==> src/rtl/manchester_pkg.sv <==
// manchester_pkg: shared state encoding and default widths for the Manchester TX chain.
package manchester_pkg;

    localparam int DEFAULT_DATA_WIDTH = 8;

    typedef enum logic [1:0] {
        ST_IDLE = 2'd0,
        ST_XFER = 2'd1,
        ST_GAP  = 2'd2
    } arb_state_e;

endpackage

==> src/rtl/manchester_tx_arbiter_rr_pick.sv <==
// rr_pick: combinational round-robin picker, first request searching upward from ptr_i+1 with wrap.
module rr_pick #(
    parameter int NUM_SRC = 2,
    parameter int IW      = (NUM_SRC > 1) ? $clog2(NUM_SRC) : 1
) (
    input  logic [NUM_SRC-1:0] req_i,
    input  logic [IW-1:0]      ptr_i,
    output logic [NUM_SRC-1:0] onehot_o,
    output logic [IW-1:0]      idx_o,
    output logic               found_o
);

    logic [NUM_SRC-1:0] rot;
    logic [IW-1:0]      off;
    logic [IW:0]        sum;
    logic               hit;

    // Rotate so bit 0 is the slot after the pointer, take the lowest hit, then map back to an index.
    always_comb begin
        rot = NUM_SRC'({req_i, req_i} >> (ptr_i + IW'(1)));
        hit = 1'b0;
        off = '0;
        for (int k = 0; k < NUM_SRC; k++) begin
            if (!hit && rot[k]) begin
                hit = 1'b1;
                off = IW'(k);
            end
        end
        sum      = {1'b0, ptr_i} + (IW+1)'(1) + {1'b0, off};
        idx_o    = (sum >= (IW+1)'(NUM_SRC)) ? IW'(sum - (IW+1)'(NUM_SRC)) : IW'(sum);
        found_o  = hit;
        onehot_o = hit ? (NUM_SRC'(1) << idx_o) : '0;
    end

endmodule

==> src/rtl/manchester_tx_arbiter.sv <==
// manchester_tx_arbiter: frame-atomic round-robin sharing of one Manchester TX chain, with a post-frame idle gap.
// Build option: define MANCHESTER_ARB_PRIO0_EN to make source 0 strict priority over the round-robin group.
module manchester_tx_arbiter
    import manchester_pkg::*;
#(
    parameter int NUM_SRC    = 2,
    parameter int DATA_WIDTH = DEFAULT_DATA_WIDTH,
    parameter int GAP_CYCLES = 16
) (
    input  logic                          aclk,
    input  logic                          aresetn,
    input  logic [NUM_SRC*DATA_WIDTH-1:0] s_axis_tdata,
    input  logic [NUM_SRC-1:0]            s_axis_tvalid,
    input  logic [NUM_SRC-1:0]            s_axis_tlast,
    output logic [NUM_SRC-1:0]            s_axis_tready,
    output logic [DATA_WIDTH-1:0]         m_axis_tdata,
    output logic                          m_axis_tvalid,
    output logic                          m_axis_tlast,
    input  logic                          m_axis_tready,
    output logic [NUM_SRC-1:0]            grant,
    output logic                          busy
);

    localparam int IW = (NUM_SRC > 1) ? $clog2(NUM_SRC) : 1;
    localparam int GW = (GAP_CYCLES > 0) ? $clog2(GAP_CYCLES + 1) : 1;

    arb_state_e            state_q;
    logic [NUM_SRC-1:0]    grant_q;
    logic [IW-1:0]         ptr_q;
    logic [IW-1:0]         own_q;
    logic [GW-1:0]         gap_q;
    logic [NUM_SRC-1:0]    rr_req;
    logic [NUM_SRC-1:0]    pick_onehot;
    logic [IW-1:0]         pick_idx;
    logic                  pick_found;
    logic                  prio0;
    logic                  xfer;
    logic                  eof;
    logic [DATA_WIDTH-1:0] src_data [NUM_SRC];

    for (genvar g = 0; g < NUM_SRC; g++) begin : g_src
        assign src_data[g] = s_axis_tdata[g*DATA_WIDTH +: DATA_WIDTH];
    end

`ifdef MANCHESTER_ARB_PRIO0_EN
    assign prio0  = s_axis_tvalid[0];
    assign rr_req = s_axis_tvalid & ~NUM_SRC'(1);
`else
    assign prio0  = 1'b0;
    assign rr_req = s_axis_tvalid;
`endif

    rr_pick #(
        .NUM_SRC (NUM_SRC),
        .IW      (IW)
    ) u_pick (
        .req_i    (rr_req),
        .ptr_i    (ptr_q),
        .onehot_o (pick_onehot),
        .idx_o    (pick_idx),
        .found_o  (pick_found)
    );

    assign xfer          = state_q == ST_XFER;
    assign m_axis_tdata  = xfer ? src_data[own_q] : '0;
    assign m_axis_tvalid = xfer & s_axis_tvalid[own_q];
    assign m_axis_tlast  = xfer & s_axis_tlast[own_q];
    assign s_axis_tready = xfer ? (grant_q & {NUM_SRC{m_axis_tready}}) : '0;
    assign eof           = m_axis_tvalid & m_axis_tready & m_axis_tlast;
    assign grant         = grant_q;
    assign busy          = state_q != ST_IDLE;

    // Arbitrate in IDLE, hold the owner until its tlast handshake, then count out the idle gap.
    always_ff @(posedge aclk or negedge aresetn) begin
        if (!aresetn) begin
            state_q <= ST_IDLE;
            grant_q <= '0;
            ptr_q   <= IW'(NUM_SRC - 1);
            own_q   <= '0;
            gap_q   <= '0;
        end else begin
            case (state_q)
                ST_IDLE: begin
                    if (prio0) begin
                        grant_q <= NUM_SRC'(1);
                        own_q   <= '0;
                        state_q <= ST_XFER;
                    end else if (pick_found) begin
                        grant_q <= pick_onehot;
                        own_q   <= pick_idx;
                        ptr_q   <= pick_idx;
                        state_q <= ST_XFER;
                    end
                end
                ST_XFER: begin
                    if (eof) begin
                        grant_q <= '0;
                        if (GAP_CYCLES == 0) begin
                            state_q <= ST_IDLE;
                        end else begin
                            gap_q   <= GW'(GAP_CYCLES);
                            state_q <= ST_GAP;
                        end
                    end
                end
                ST_GAP: begin
                    gap_q <= gap_q - GW'(1);
                    if (gap_q == GW'(1)) state_q <= ST_IDLE;
                end
                default: state_q <= ST_IDLE;
            endcase
        end
    end

endmodule

==> config.mk <==
export PLATFORM = asap7
export DESIGN_NAME = manchester_tx_arbiter
export DESIGN_NICKNAME = d
export VERILOG_FILES = /design/src/rtl/manchester_pkg.sv /design/src/rtl/manchester_tx_arbiter_rr_pick.sv /design/src/rtl/manchester_tx_arbiter.sv
export SDC_FILE = /design/constraint.sdc
export NUM_CORES = 1
export LEC_CHECK = 0
export BUFFER_PORTS_ARGS = -buffer_cell BUFx2_ASAP7_75t_R
export CAP_MARGIN = 20
export CORE_UTILIZATION = 37
export CORNER = WC
export CTS_BUF_LIST = BUFx8_ASAP7_75t_R
export DETAILED_ROUTE_END_ITERATION = 12
export SLEW_MARGIN = 20
export SYNTH_ARGS = -nofsm -noshare
export SYNTH_HDL_FRONTEND = slang
export SYNTH_SLANG_ARGS = --single-unit
==> constraint.sdc <==
# times in ps, capacitances in fF
create_clock -name aclk -period 780 [get_ports aclk]
set_clock_uncertainty 20 [all_clocks]
set_input_delay 78 -clock aclk [delete_from_list [all_inputs] [get_ports aclk]]
set_output_delay 78 -clock aclk [all_outputs]
set_load 1 [all_outputs]
==> flow_metrics.env, run 1 <==
export IMPL_outcome="finished clean"
export IMPL_synth_area_um2=11.5
export IMPL_antenna_cells=0
export IMPL_setup_viol=0
export IMPL_dpl_cell_area_um2=15.4
export IMPL_yosys_warnings=1
export IMPL_root_buffer="BUFx8"
export IMPL_grt_pass1_vias=950
export IMPL_post_route_period_util=0.634
export IMPL_overflow=0
export IMPL_drc_errors=0
export IMPL_busiest_layer="M2"
export IMPL_slew_viol_final=0
export IMPL_cp_end_kind="output port"
export IMPL_cts_resized=0
export IMPL_async_reset_ff_frac=1.00
export IMPL_p_per_area_nw_per_um2=6150
export IMPL_path_clk_slew_ps=17
export IMPL_viasPerCell=5.41
export IMPL_cts_inserted_buffers=3
export IMPL_final_nets=164
export IMPL_relSlewSlack=0.630
export IMPL_via_count=974
export IMPL_yosysMostFrequentCell="AND2x2"
export IMPL_synth_seq_area_share=0.362
export IMPL_synthTopCellsByArea="DFFASRHQNx1, AND2x2, AO21x1"
export IMPL_grt_max_degree=12
export IMPL_die_w_um=7.58
export IMPL_cts_max_path_buffers=2
export IMPL_path_class="reg2out"
export IMPL_critPathArrivalTime_ps=397
export IMPL_synth_flop_cell="DFFASRHQNx1"
export IMPL_synth_top_cell_area_share=0.362
export IMPL_htreeDepth=1
export IMPL_drt_wirelength_per_cell_um=1.39
export IMPL_syn_inst=93
export IMPL_fmax_mhz=2020
export IMPL_synth_top_area_cell="DFFASRHQNx1"
export IMPL_coreArea_um2=29.7
export IMPL_leakage_uw=0.167
export IMPL_die_area_um2=57.5
export IMPL_cts_tree="built"
export IMPL_synth_seq_cells=11
export IMPL_setup_tns_ps=0
export IMPL_cts_setup_buffers=0
export IMPL_worstMarginPinSlew_ps=119
export IMPL_dpl_cell_count=176
export IMPL_io_buffer_count=37
export IMPL_cp_required_ps=682
export IMPL_area_delta_synth_final_pct=38.3
export IMPL_final_cells=180
export IMPL_floorplan_initialDensity=0.388
export IMPL_track_usage=0.0554
export IMPL_period_needed_ps=495
export IMPL_vdd_ir_drop_max_mv=2.63
export IMPL_hp_class="in2async"
export IMPL_cts_num_sinks=11
export IMPL_synth_avg_cell_area_um2=0.124
export IMPL_cts_hold_fix_buffers=0
export IMPL_synth_commonest_cells="AND2x2, AO21x1, DFFASRHQNx1"
export IMPL_hold_viol=0
export IMPL_wl_m4_um=28
export IMPL_gp_congestion=0.505
export IMPL_final_antenna_net_count=0
export IMPL_fill_cells=195
export IMPL_grt_pass1_wl_um=408
export IMPL_use_m3=0.0977
export IMPL_boundaryPins=38
export IMPL_first_iter_violations=30
export IMPL_synth_cell_types=24
export IMPL_wl_um=251
export IMPL_cp_max_fo=11
export IMPL_post_route_cell_area_um2=16.0
export IMPL_m3_length_um=107
export IMPL_start_kind="register"
export IMPL_rsz0062_at_grt="false"
export IMPL_routedLengthm2_um=100
export IMPL_detailed_place_hpwl_um=204
export IMPL_rows=20
export IMPL_m4_usage=0.0235
export IMPL_drv_cap=0
export IMPL_dr_pass1_iters=2
export IMPL_drive_above_1_share=0.543
export IMPL_m2_usage=0.126
export IMPL_fp_dieH_um=7.58
export IMPL_clk_insertion_delay_late_ps=60
[worst paths after layout]
kind / start / endpoint / slack (ps) / cells past startpoint
max in group asynchronous: aresetn / ptr_q / 691 / 1
hold reg to reg: ptr_q / ptr_q / 89 / 2
min in group aclk: s_axis_tvalid[1] / grant[0] / 52 / 3
hold / removal: aresetn / gap_q[2] / 1 / 1
setup / recovery: own_q / m_axis_tvalid / 285 / 4
setup reg to reg: own_q / gap_q[1] / 357 / 4
[state kept, by name, indices dropped and copies added (netlist names)]
signal / count
ptr_q: 1
own_q: 1
grant: 2
state_q: 2
gap_q: 5
[layout make-up]
type	count	area, um2	share of cell area
clock buffers	3	0.525	0.0329
clock inverters	1	0.0437	0.00274
inverters	10	0.437	0.0274
multi-input cells	67	6.43	0.403
flip-flops and latches	11	4.17	0.261
well taps	40	1.17	0.0731
tie cells	11	0.481	0.0302
repair buffers	37	2.70	0.169
[logic make-up after synthesis]
family / Yosys count / synth area share
AO/OA/AOI/OAI: 23 / 0.197
adder cells (fa/ha/maj): 1 / 0.0114
buffers and inverters: 14 / 0.0771
flip-flops: 11 / 0.362
other: 1 / 0.00379
AND/OR/NAND/NOR: 43 / 0.349
[metal layers]
metal / vias to the layer above / part of all wire
M7: - / 0
M1: 386 / -
M5: 0 / 0.056
M6: 0 / 0
M4: 23 / 0.11
M3: 70 / 0.43
M2: 495 / 0.40
[worst max-delay path: stages (launching register included)]
cell         delay (ps)
DFFASRHQNx1         127
INVx1                76
AO21x2               68
AND2x2               35
BUFx2                29
[power breakdown]
part           total [uW]  internal [uW]  switching [uW]
clock network        15.1           10.4            4.75
registers            27.6           20.8            6.75
logic                55.4           31.9            23.4
total                98.1           63.1            34.9
[per-stage QoR]
stage / utilization / worst slack (ps) / total power [uW] / hold slack, ps
finish: 0.536 / 285 / 98.1 / 1.37
global placement: 0.517 / 360 / 82.9 / 69.8
CTS: 0.536 / 286 / 98.7 / 3.02
floorplan: - / 425 / 72.4 / 15.2
detailed placement: 0.517 / 352 / 83.4 / 70.1
global route: 0.536 / 270 / 102 / 2.28
[cell usage in the layout, fill, tap and decap left out]
| master | instances |
|---|---|
| AND2x2 | 28 |
| AND3x1 | 4 |
| AND4x1 | 2 |
| AND5x1 | 1 |
| AO21x1 | 15 |
| AO21x2 | 2 |
| AO221x2 | 1 |
| AOI21x1 | 1 |
| BUFx2 | 37 |
| BUFx8 | 3 |
| DFFASRHQNx1 | 11 |
| INVx1 | 11 |
| MAJx2 | 1 |
| NAND2x1 | 2 |
| NAND3x2 | 1 |
| NOR2x1 | 3 |
| OA211x2 | 1 |
| OA21x2 | 1 |
| OAI21x1 | 1 |
| OAI22x1 | 1 |
| OR2x2 | 1 |
| OR3x1 | 1 |
| TIEHIx1 | 11 |
No activity file was read; power rests on OpenSTA's default activity.
==> inputs of run 2 (changes only) <==
Clock period 780 ps to 490 ps, I/O delays scaled along.
==> flow_metrics.env, run 2 (synthesis results as in run 1) <==
export IMPL_path_clk_slew_ps=17
export IMPL_floorplan_initialDensity=0.388
export IMPL_grt_pass1_wl_um=433
export IMPL_overflow=0
export IMPL_cts_resized=0
export IMPL_critPathArrivalTime_ps=392
export IMPL_hold_viol=0
export IMPL_slowest_delay_ps=129
export IMPL_cp_required_ps=421
export IMPL_drt_wirelength_per_cell_um=1.42
export IMPL_cts_tree="built"
export IMPL_leakage_uw=0.171
export IMPL_antenna_cells=0
export IMPL_area_delta_synth_final_pct=40.8
export IMPL_dr_pass1_iters=2
export IMPL_cp_end_kind="output port"
export IMPL_rsz0062_at_grt="false"
export IMPL_worstPathCellList="INVx1 -> AO21x2 -> AND2x2 -> BUFx2"
export IMPL_outcome="finished clean"
export IMPL_final_nets=168
export IMPL_htreeDepth=1
export IMPL_rows=20
export IMPL_gp_congestion=0.499
export IMPL_setup_viol=0
export IMPL_relSlewSlack=0.632
export IMPL_drive_above_1_share=0.556
export IMPL_setup_tns_ps=0
export IMPL_dpl_cell_area_um2=15.4
export IMPL_clk_insertion_delay_late_ps=60
export IMPL_drv_cap=0
export IMPL_detailed_place_hpwl_um=206
export IMPL_largest_reg_flops=5
export IMPL_track_usage=0.0588
export IMPL_p_per_area_nw_per_um2=9600
export IMPL_final_antenna_net_count=0
export IMPL_post_route_period_util=0.942
export IMPL_slew_viol_final=0
export IMPL_worst_path_max_delay_cell="DFFASRHQNx1"
export IMPL_die_w_um=7.58
export IMPL_vdd_ir_drop_max_mv=4.91
export IMPL_via_count=989
export IMPL_root_buffer="BUFx8"
export IMPL_wl_um=261
export IMPL_crit_buf_inv=2
export IMPL_path_class="reg2out"
export IMPL_worstMarginPinSlew_ps=118
export IMPL_cts_max_path_buffers=2
export IMPL_critical_path_top_delay_family="flip-flops"
export IMPL_cts_inserted_buffers=3
export IMPL_grt_pass1_vias=1006
export IMPL_final_common_cell="BUFx2"
export IMPL_largest_register="gap_q"
export IMPL_die_area_um2=57.5
export IMPL_drc_errors=0
export IMPL_first_iter_violations=9
export IMPL_fmax_mhz=2170
export IMPL_mostFrequentLayoutCells="BUFx2, AND2x2, AO21x1"
export IMPL_cp_max_fo=11
export IMPL_viasPerCell=5.38
export IMPL_power_total_uw=156
export IMPL_period_needed_ps=461
export IMPL_fill_cells=178
export IMPL_start_kind="register"
export IMPL_fp_dieH_um=7.58
export IMPL_boundaryPins=38
export IMPL_post_route_cell_area_um2=16.2
export IMPL_grt_max_degree=12
export IMPL_hp_class="in2reg"
export IMPL_io_buffer_count=37
export IMPL_coreArea_um2=29.7
export IMPL_cts_num_sinks=11
==> run 2: changes by cell type in the layout (fill, tap and decap cells not counted) <==
cell,delta
BUFx2,+4
==> run 2: routing by layer <==
| layer | routed length [um] | share of wire | up-vias | global-route usage |
|---|---|---|---|---|
| M7 | 0 | 0 | - | 0 |
| M6 | 0 | 0 | 0 | 0 |
| M5 | 16 | 0.061 | 0 | 0.0328 |
| M4 | 28 | 0.11 | 22 | 0.0249 |
| M3 | 116 | 0.44 | 56 | 0.105 |
| M2 | 99 | 0.38 | 517 | 0.129 |
| M1 | - | - | 394 | - |
==> run 2: what timing repair did <==
item,4_1_cts,5_1_grt
hold endpoints to repair,11,0
hold buffers,4,0
setup buffers,0,0
==> run 2: tightest hold or removal path, stage by stage <==
cell,delay [ps]
BUFx2,24
MAJx2,36
OAI22x1,14
==> run 2: final timing paths <==
kind                                        from       endpoint  slack, ps  depth (start not counted)
worst max-delay path                       own_q  m_axis_tvalid         29                          4
worst min-delay path            s_axis_tvalid[1]       grant[0]         23                          3
worst max register to register             own_q       gap_q[1]         71                          4
worst min register to register             ptr_q          ptr_q         90                          2
max in group asynchronous                aresetn          own_q        353                          5
min in group asynchronous                aresetn          ptr_q         23                          4
==> run 2: power breakdown <==
part	internal, uW	switching (uW)
registers	33.1	10.7
logic	51.1	36.9
clock network	16.5	7.28
total	101	54.9
==> run 2: area by class of cell <==
cell class              instances  area [um2]  share of cell area
well taps                      40        1.17              0.0718
tie cells                      11       0.481              0.0296
clock inverters                 1      0.0437             0.00269
clock buffers                   3       0.525              0.0323
multi-input cells              67        6.43               0.396
inverters                      10       0.437              0.0269
repair buffers                 41        2.99               0.184
flip-flops and latches         11        4.17               0.257
==> run 2: metrics by stage <==
step / utilization / setup WS, ps / std cells / hold slack (ps)
floorplan: - / 135 / 103 / -13.8
detailed placement: 0.517 / 71.3 / 176 / 40.7
global placement: 0.517 / 78.8 / 176 / 39.4
CTS: 0.546 / 26.5 / 184 / 21.4
finish: 0.546 / 28.6 / 184 / 22.7
global route: 0.546 / 6.38 / 184 / 24.1
==> inputs of run 3 (changes only) <==
Settings changed: CORE_ASPECT_RATIO set to 1.5, SYNTH_HIERARCHICAL set to 1, SYNTH_MINIMUM_KEEP_SIZE set to 0.
==> flow_metrics.env, run 3 <==
export IMPL_cp_end_kind="output port"
export IMPL_path_depth=5
export IMPL_coreArea_um2=33.0
export IMPL_vdd_ir_drop_max_mv=2.66
export IMPL_wl_um=278
export IMPL_critPathArrivalTime_ps=379
export IMPL_synth_commonest_cells="AND2x2, AO21x1, DFFASRHQNx1"
export IMPL_hp_class="in2async"
export IMPL_track_usage=0.0602
export IMPL_synth_seq_cells=11
export IMPL_floorplan_initialDensity=0.378
export IMPL_yosysMostFrequentCell="AND2x2"
export IMPL_largest_register="gap_q"
export IMPL_yosys_warnings=33
export IMPL_htreeDepth=1
export IMPL_crit_path_start="own_q"
export IMPL_synth_avg_cell_area_um2=0.122
export IMPL_synthTopCellsByArea="DFFASRHQNx1, AND2x2, AO21x1"
export IMPL_area_delta_synth_final_pct=38.4
export IMPL_mostFrequentLayoutCells="BUFx2, AND2x2, AO21x1"
export IMPL_p_per_area_nw_per_um2=9310
export IMPL_overflow=0
export IMPL_synth_top_area_cell="DFFASRHQNx1"
export IMPL_dpl_cell_count=196
export IMPL_path_clk_slew_ps=17
export IMPL_io_buffer_count=37
export IMPL_viasPerCell=5.02
export IMPL_hold_viol=0
export IMPL_root_buffer="BUFx8"
export IMPL_final_antenna_net_count=0
export IMPL_final_common_cell="BUFx2"
export IMPL_synth_cell_types=24
export IMPL_r2r_start="own_q"
export IMPL_cp_max_fo=9
export IMPL_drc_errors=0
export IMPL_via_count=1024
export IMPL_period_needed_ps=448
export IMPL_synth_adder_area_share=0.0105
export IMPL_grt_max_degree=12
export IMPL_layout_setup_ws_ps=42.2
export IMPL_final_cells=204
export IMPL_die_area_um2=61.4
export IMPL_final_util=0.523
export IMPL_drive_above_1_share=0.493
export IMPL_final_nets=176
export IMPL_post_route_period_util=0.914
export IMPL_holdWs_ps=18.9
export IMPL_fp_dieH_um=9.11
export IMPL_cts_num_sinks=11
export IMPL_async_reset_ff_frac=1.00
export IMPL_boundaryPins=38
export IMPL_leakage_uw=0.181
export IMPL_cts_inserted_buffers=3
export IMPL_setup_tns_ps=0
export IMPL_gp_congestion=0.491
export IMPL_cts_max_path_buffers=2
export IMPL_worst_path_max_delay_cell="DFFASRHQNx1"
export IMPL_clk_insertion_delay_late_ps=60
export IMPL_rsz0062_at_grt="false"
export IMPL_syn_inst=102
export IMPL_reg2reg_depth=5
export IMPL_synthSimpleGateAreaFrac=0.325
export IMPL_dr_pass1_iters=3
export IMPL_drv_cap=0
export IMPL_worstPathCellList="BUFx2 -> AND2x2 -> AO21x1 -> AND2x2 -> BUFx2"
export IMPL_cp_required_ps=421
export IMPL_r2r_slack_ps=75
export IMPL_die_w_um=6.74
export IMPL_cp_endpoint="m_axis_tdata[2]"
export IMPL_synth_comb_area_leader="simple AND/OR/NAND/NOR gates"
export IMPL_drt_wirelength_per_cell_um=1.36
export IMPL_antenna_cells=0
export IMPL_path_class="reg2out"
export IMPL_rows=26
export IMPL_grt_pass1_vias=979
export IMPL_critical_path_top_delay_family="flip-flops"
export IMPL_synth_flop_cell="DFFASRHQNx1"
export IMPL_slew_viol_final=0
export IMPL_worstMarginPinSlew_ps=115
export IMPL_largest_reg_flops=5
export IMPL_timing_rr_end="grant[0]"
export IMPL_start_kind="register"
export IMPL_cts_setup_buffers=0
export IMPL_fmax_mhz=2230
export IMPL_grt_pass1_wl_um=444
export IMPL_dp_slack_ps=73.5
export IMPL_slowest_delay_ps=108
export IMPL_first_iter_violations=5
export IMPL_synth_xor_area_frac=0
export IMPL_synth_seq_area_share=0.335
export IMPL_relSlewSlack=0.640
export IMPL_cts_tree="built"
export IMPL_crit_buf_inv=2
export IMPL_detailed_place_hpwl_um=235
export IMPL_synth_compound_area_frac=0.195
export IMPL_synth_top_cell_area_share=0.335
export IMPL_synth_area_um2=12.5
export IMPL_setup_viol=0
export IMPL_outcome="finished clean"
run 3: cell types whose count changed in the layout (fill, tap and decap cells not counted), moves of 3 or more:
cell,previous run,this run
AND2x2,28,22
INVx2,0,3
NOR2x1,3,7
AOI21x1,1,4
run 3: per-layer routing:
metal,wire (um),track usage,share of wire
M7,0,0,0
M3,139,0.127,0.50
M5,10,0.0292,0.036
M4,33,0.0207,0.12
M2,95,0.115,0.34
M6,0,0,0
run 3: worst reg2reg max path, stage by stage, from the launching register on:
cell and delay (ps):
DFFASRHQNx1 108, BUFx2 69, INVx11 23, AOI21x1 23, OR4x1 99, AO32x1 66
run 3: worst min-delay path by stage:
stage / depth (start not counted) / slack, ps / end / startpoint
after floorplan: 0 / -14 / ptr_q / aresetn
after global placement: 1 / 41 / gap_q[2] / aresetn
after detailed placement: 1 / 41 / gap_q[2] / aresetn
after CTS: 4 / 19 / ptr_q / aresetn
after global routing: 4 / 22 / ptr_q / aresetn
final: 4 / 19 / ptr_q / aresetn
run 3: cell families (layout without fill, tap and decap cells):
kind of cell / after synthesis / in the layout
AND/OR/NAND/NOR: 45 / 45
adder cells (fa/ha/maj): 1 / 1
buffers and inverters: 20 / 60
flip-flops: 11 / 11
AO/OA/AOI/OAI: 24 / 24
other: 1 / 11
run 3: timing repair:
item                                   in CTS  in global routing
setup endpoints to repair                   0                  0
endpoints found under the hold margin      11                  0
resized for setup                           0                  0
hold buffers                                4                  0
run 3: stage by stage:
stage,power (uW),area [um2]
4_1_cts,162,17.2
6_report,161,17.2
5_1_grt,168,17.2
2_1_floorplan,122,12.9
3_5_place_dp,138,16.4
3_3_place_gp,136,16.4
run 3: where the power goes:
part,internal (uW),switching (uW),leakage (uW),total [uW]
logic,48.7,44.5,0.146,93.3
clock network,16.5,7.40,0.0103,23.9
registers,33.5,9.95,0.0245,43.5
run 3: area by class of cell:
cell class	count	area, um2
fill	207	15.7
multi-input combinational	70	6.62
sequential	11	4.17
timing repair buffer	43	3.13
tap	52	1.52
inverter	13	0.758
clock buffer	3	0.525
tie	11	0.481
clock inverter	1	0.0437
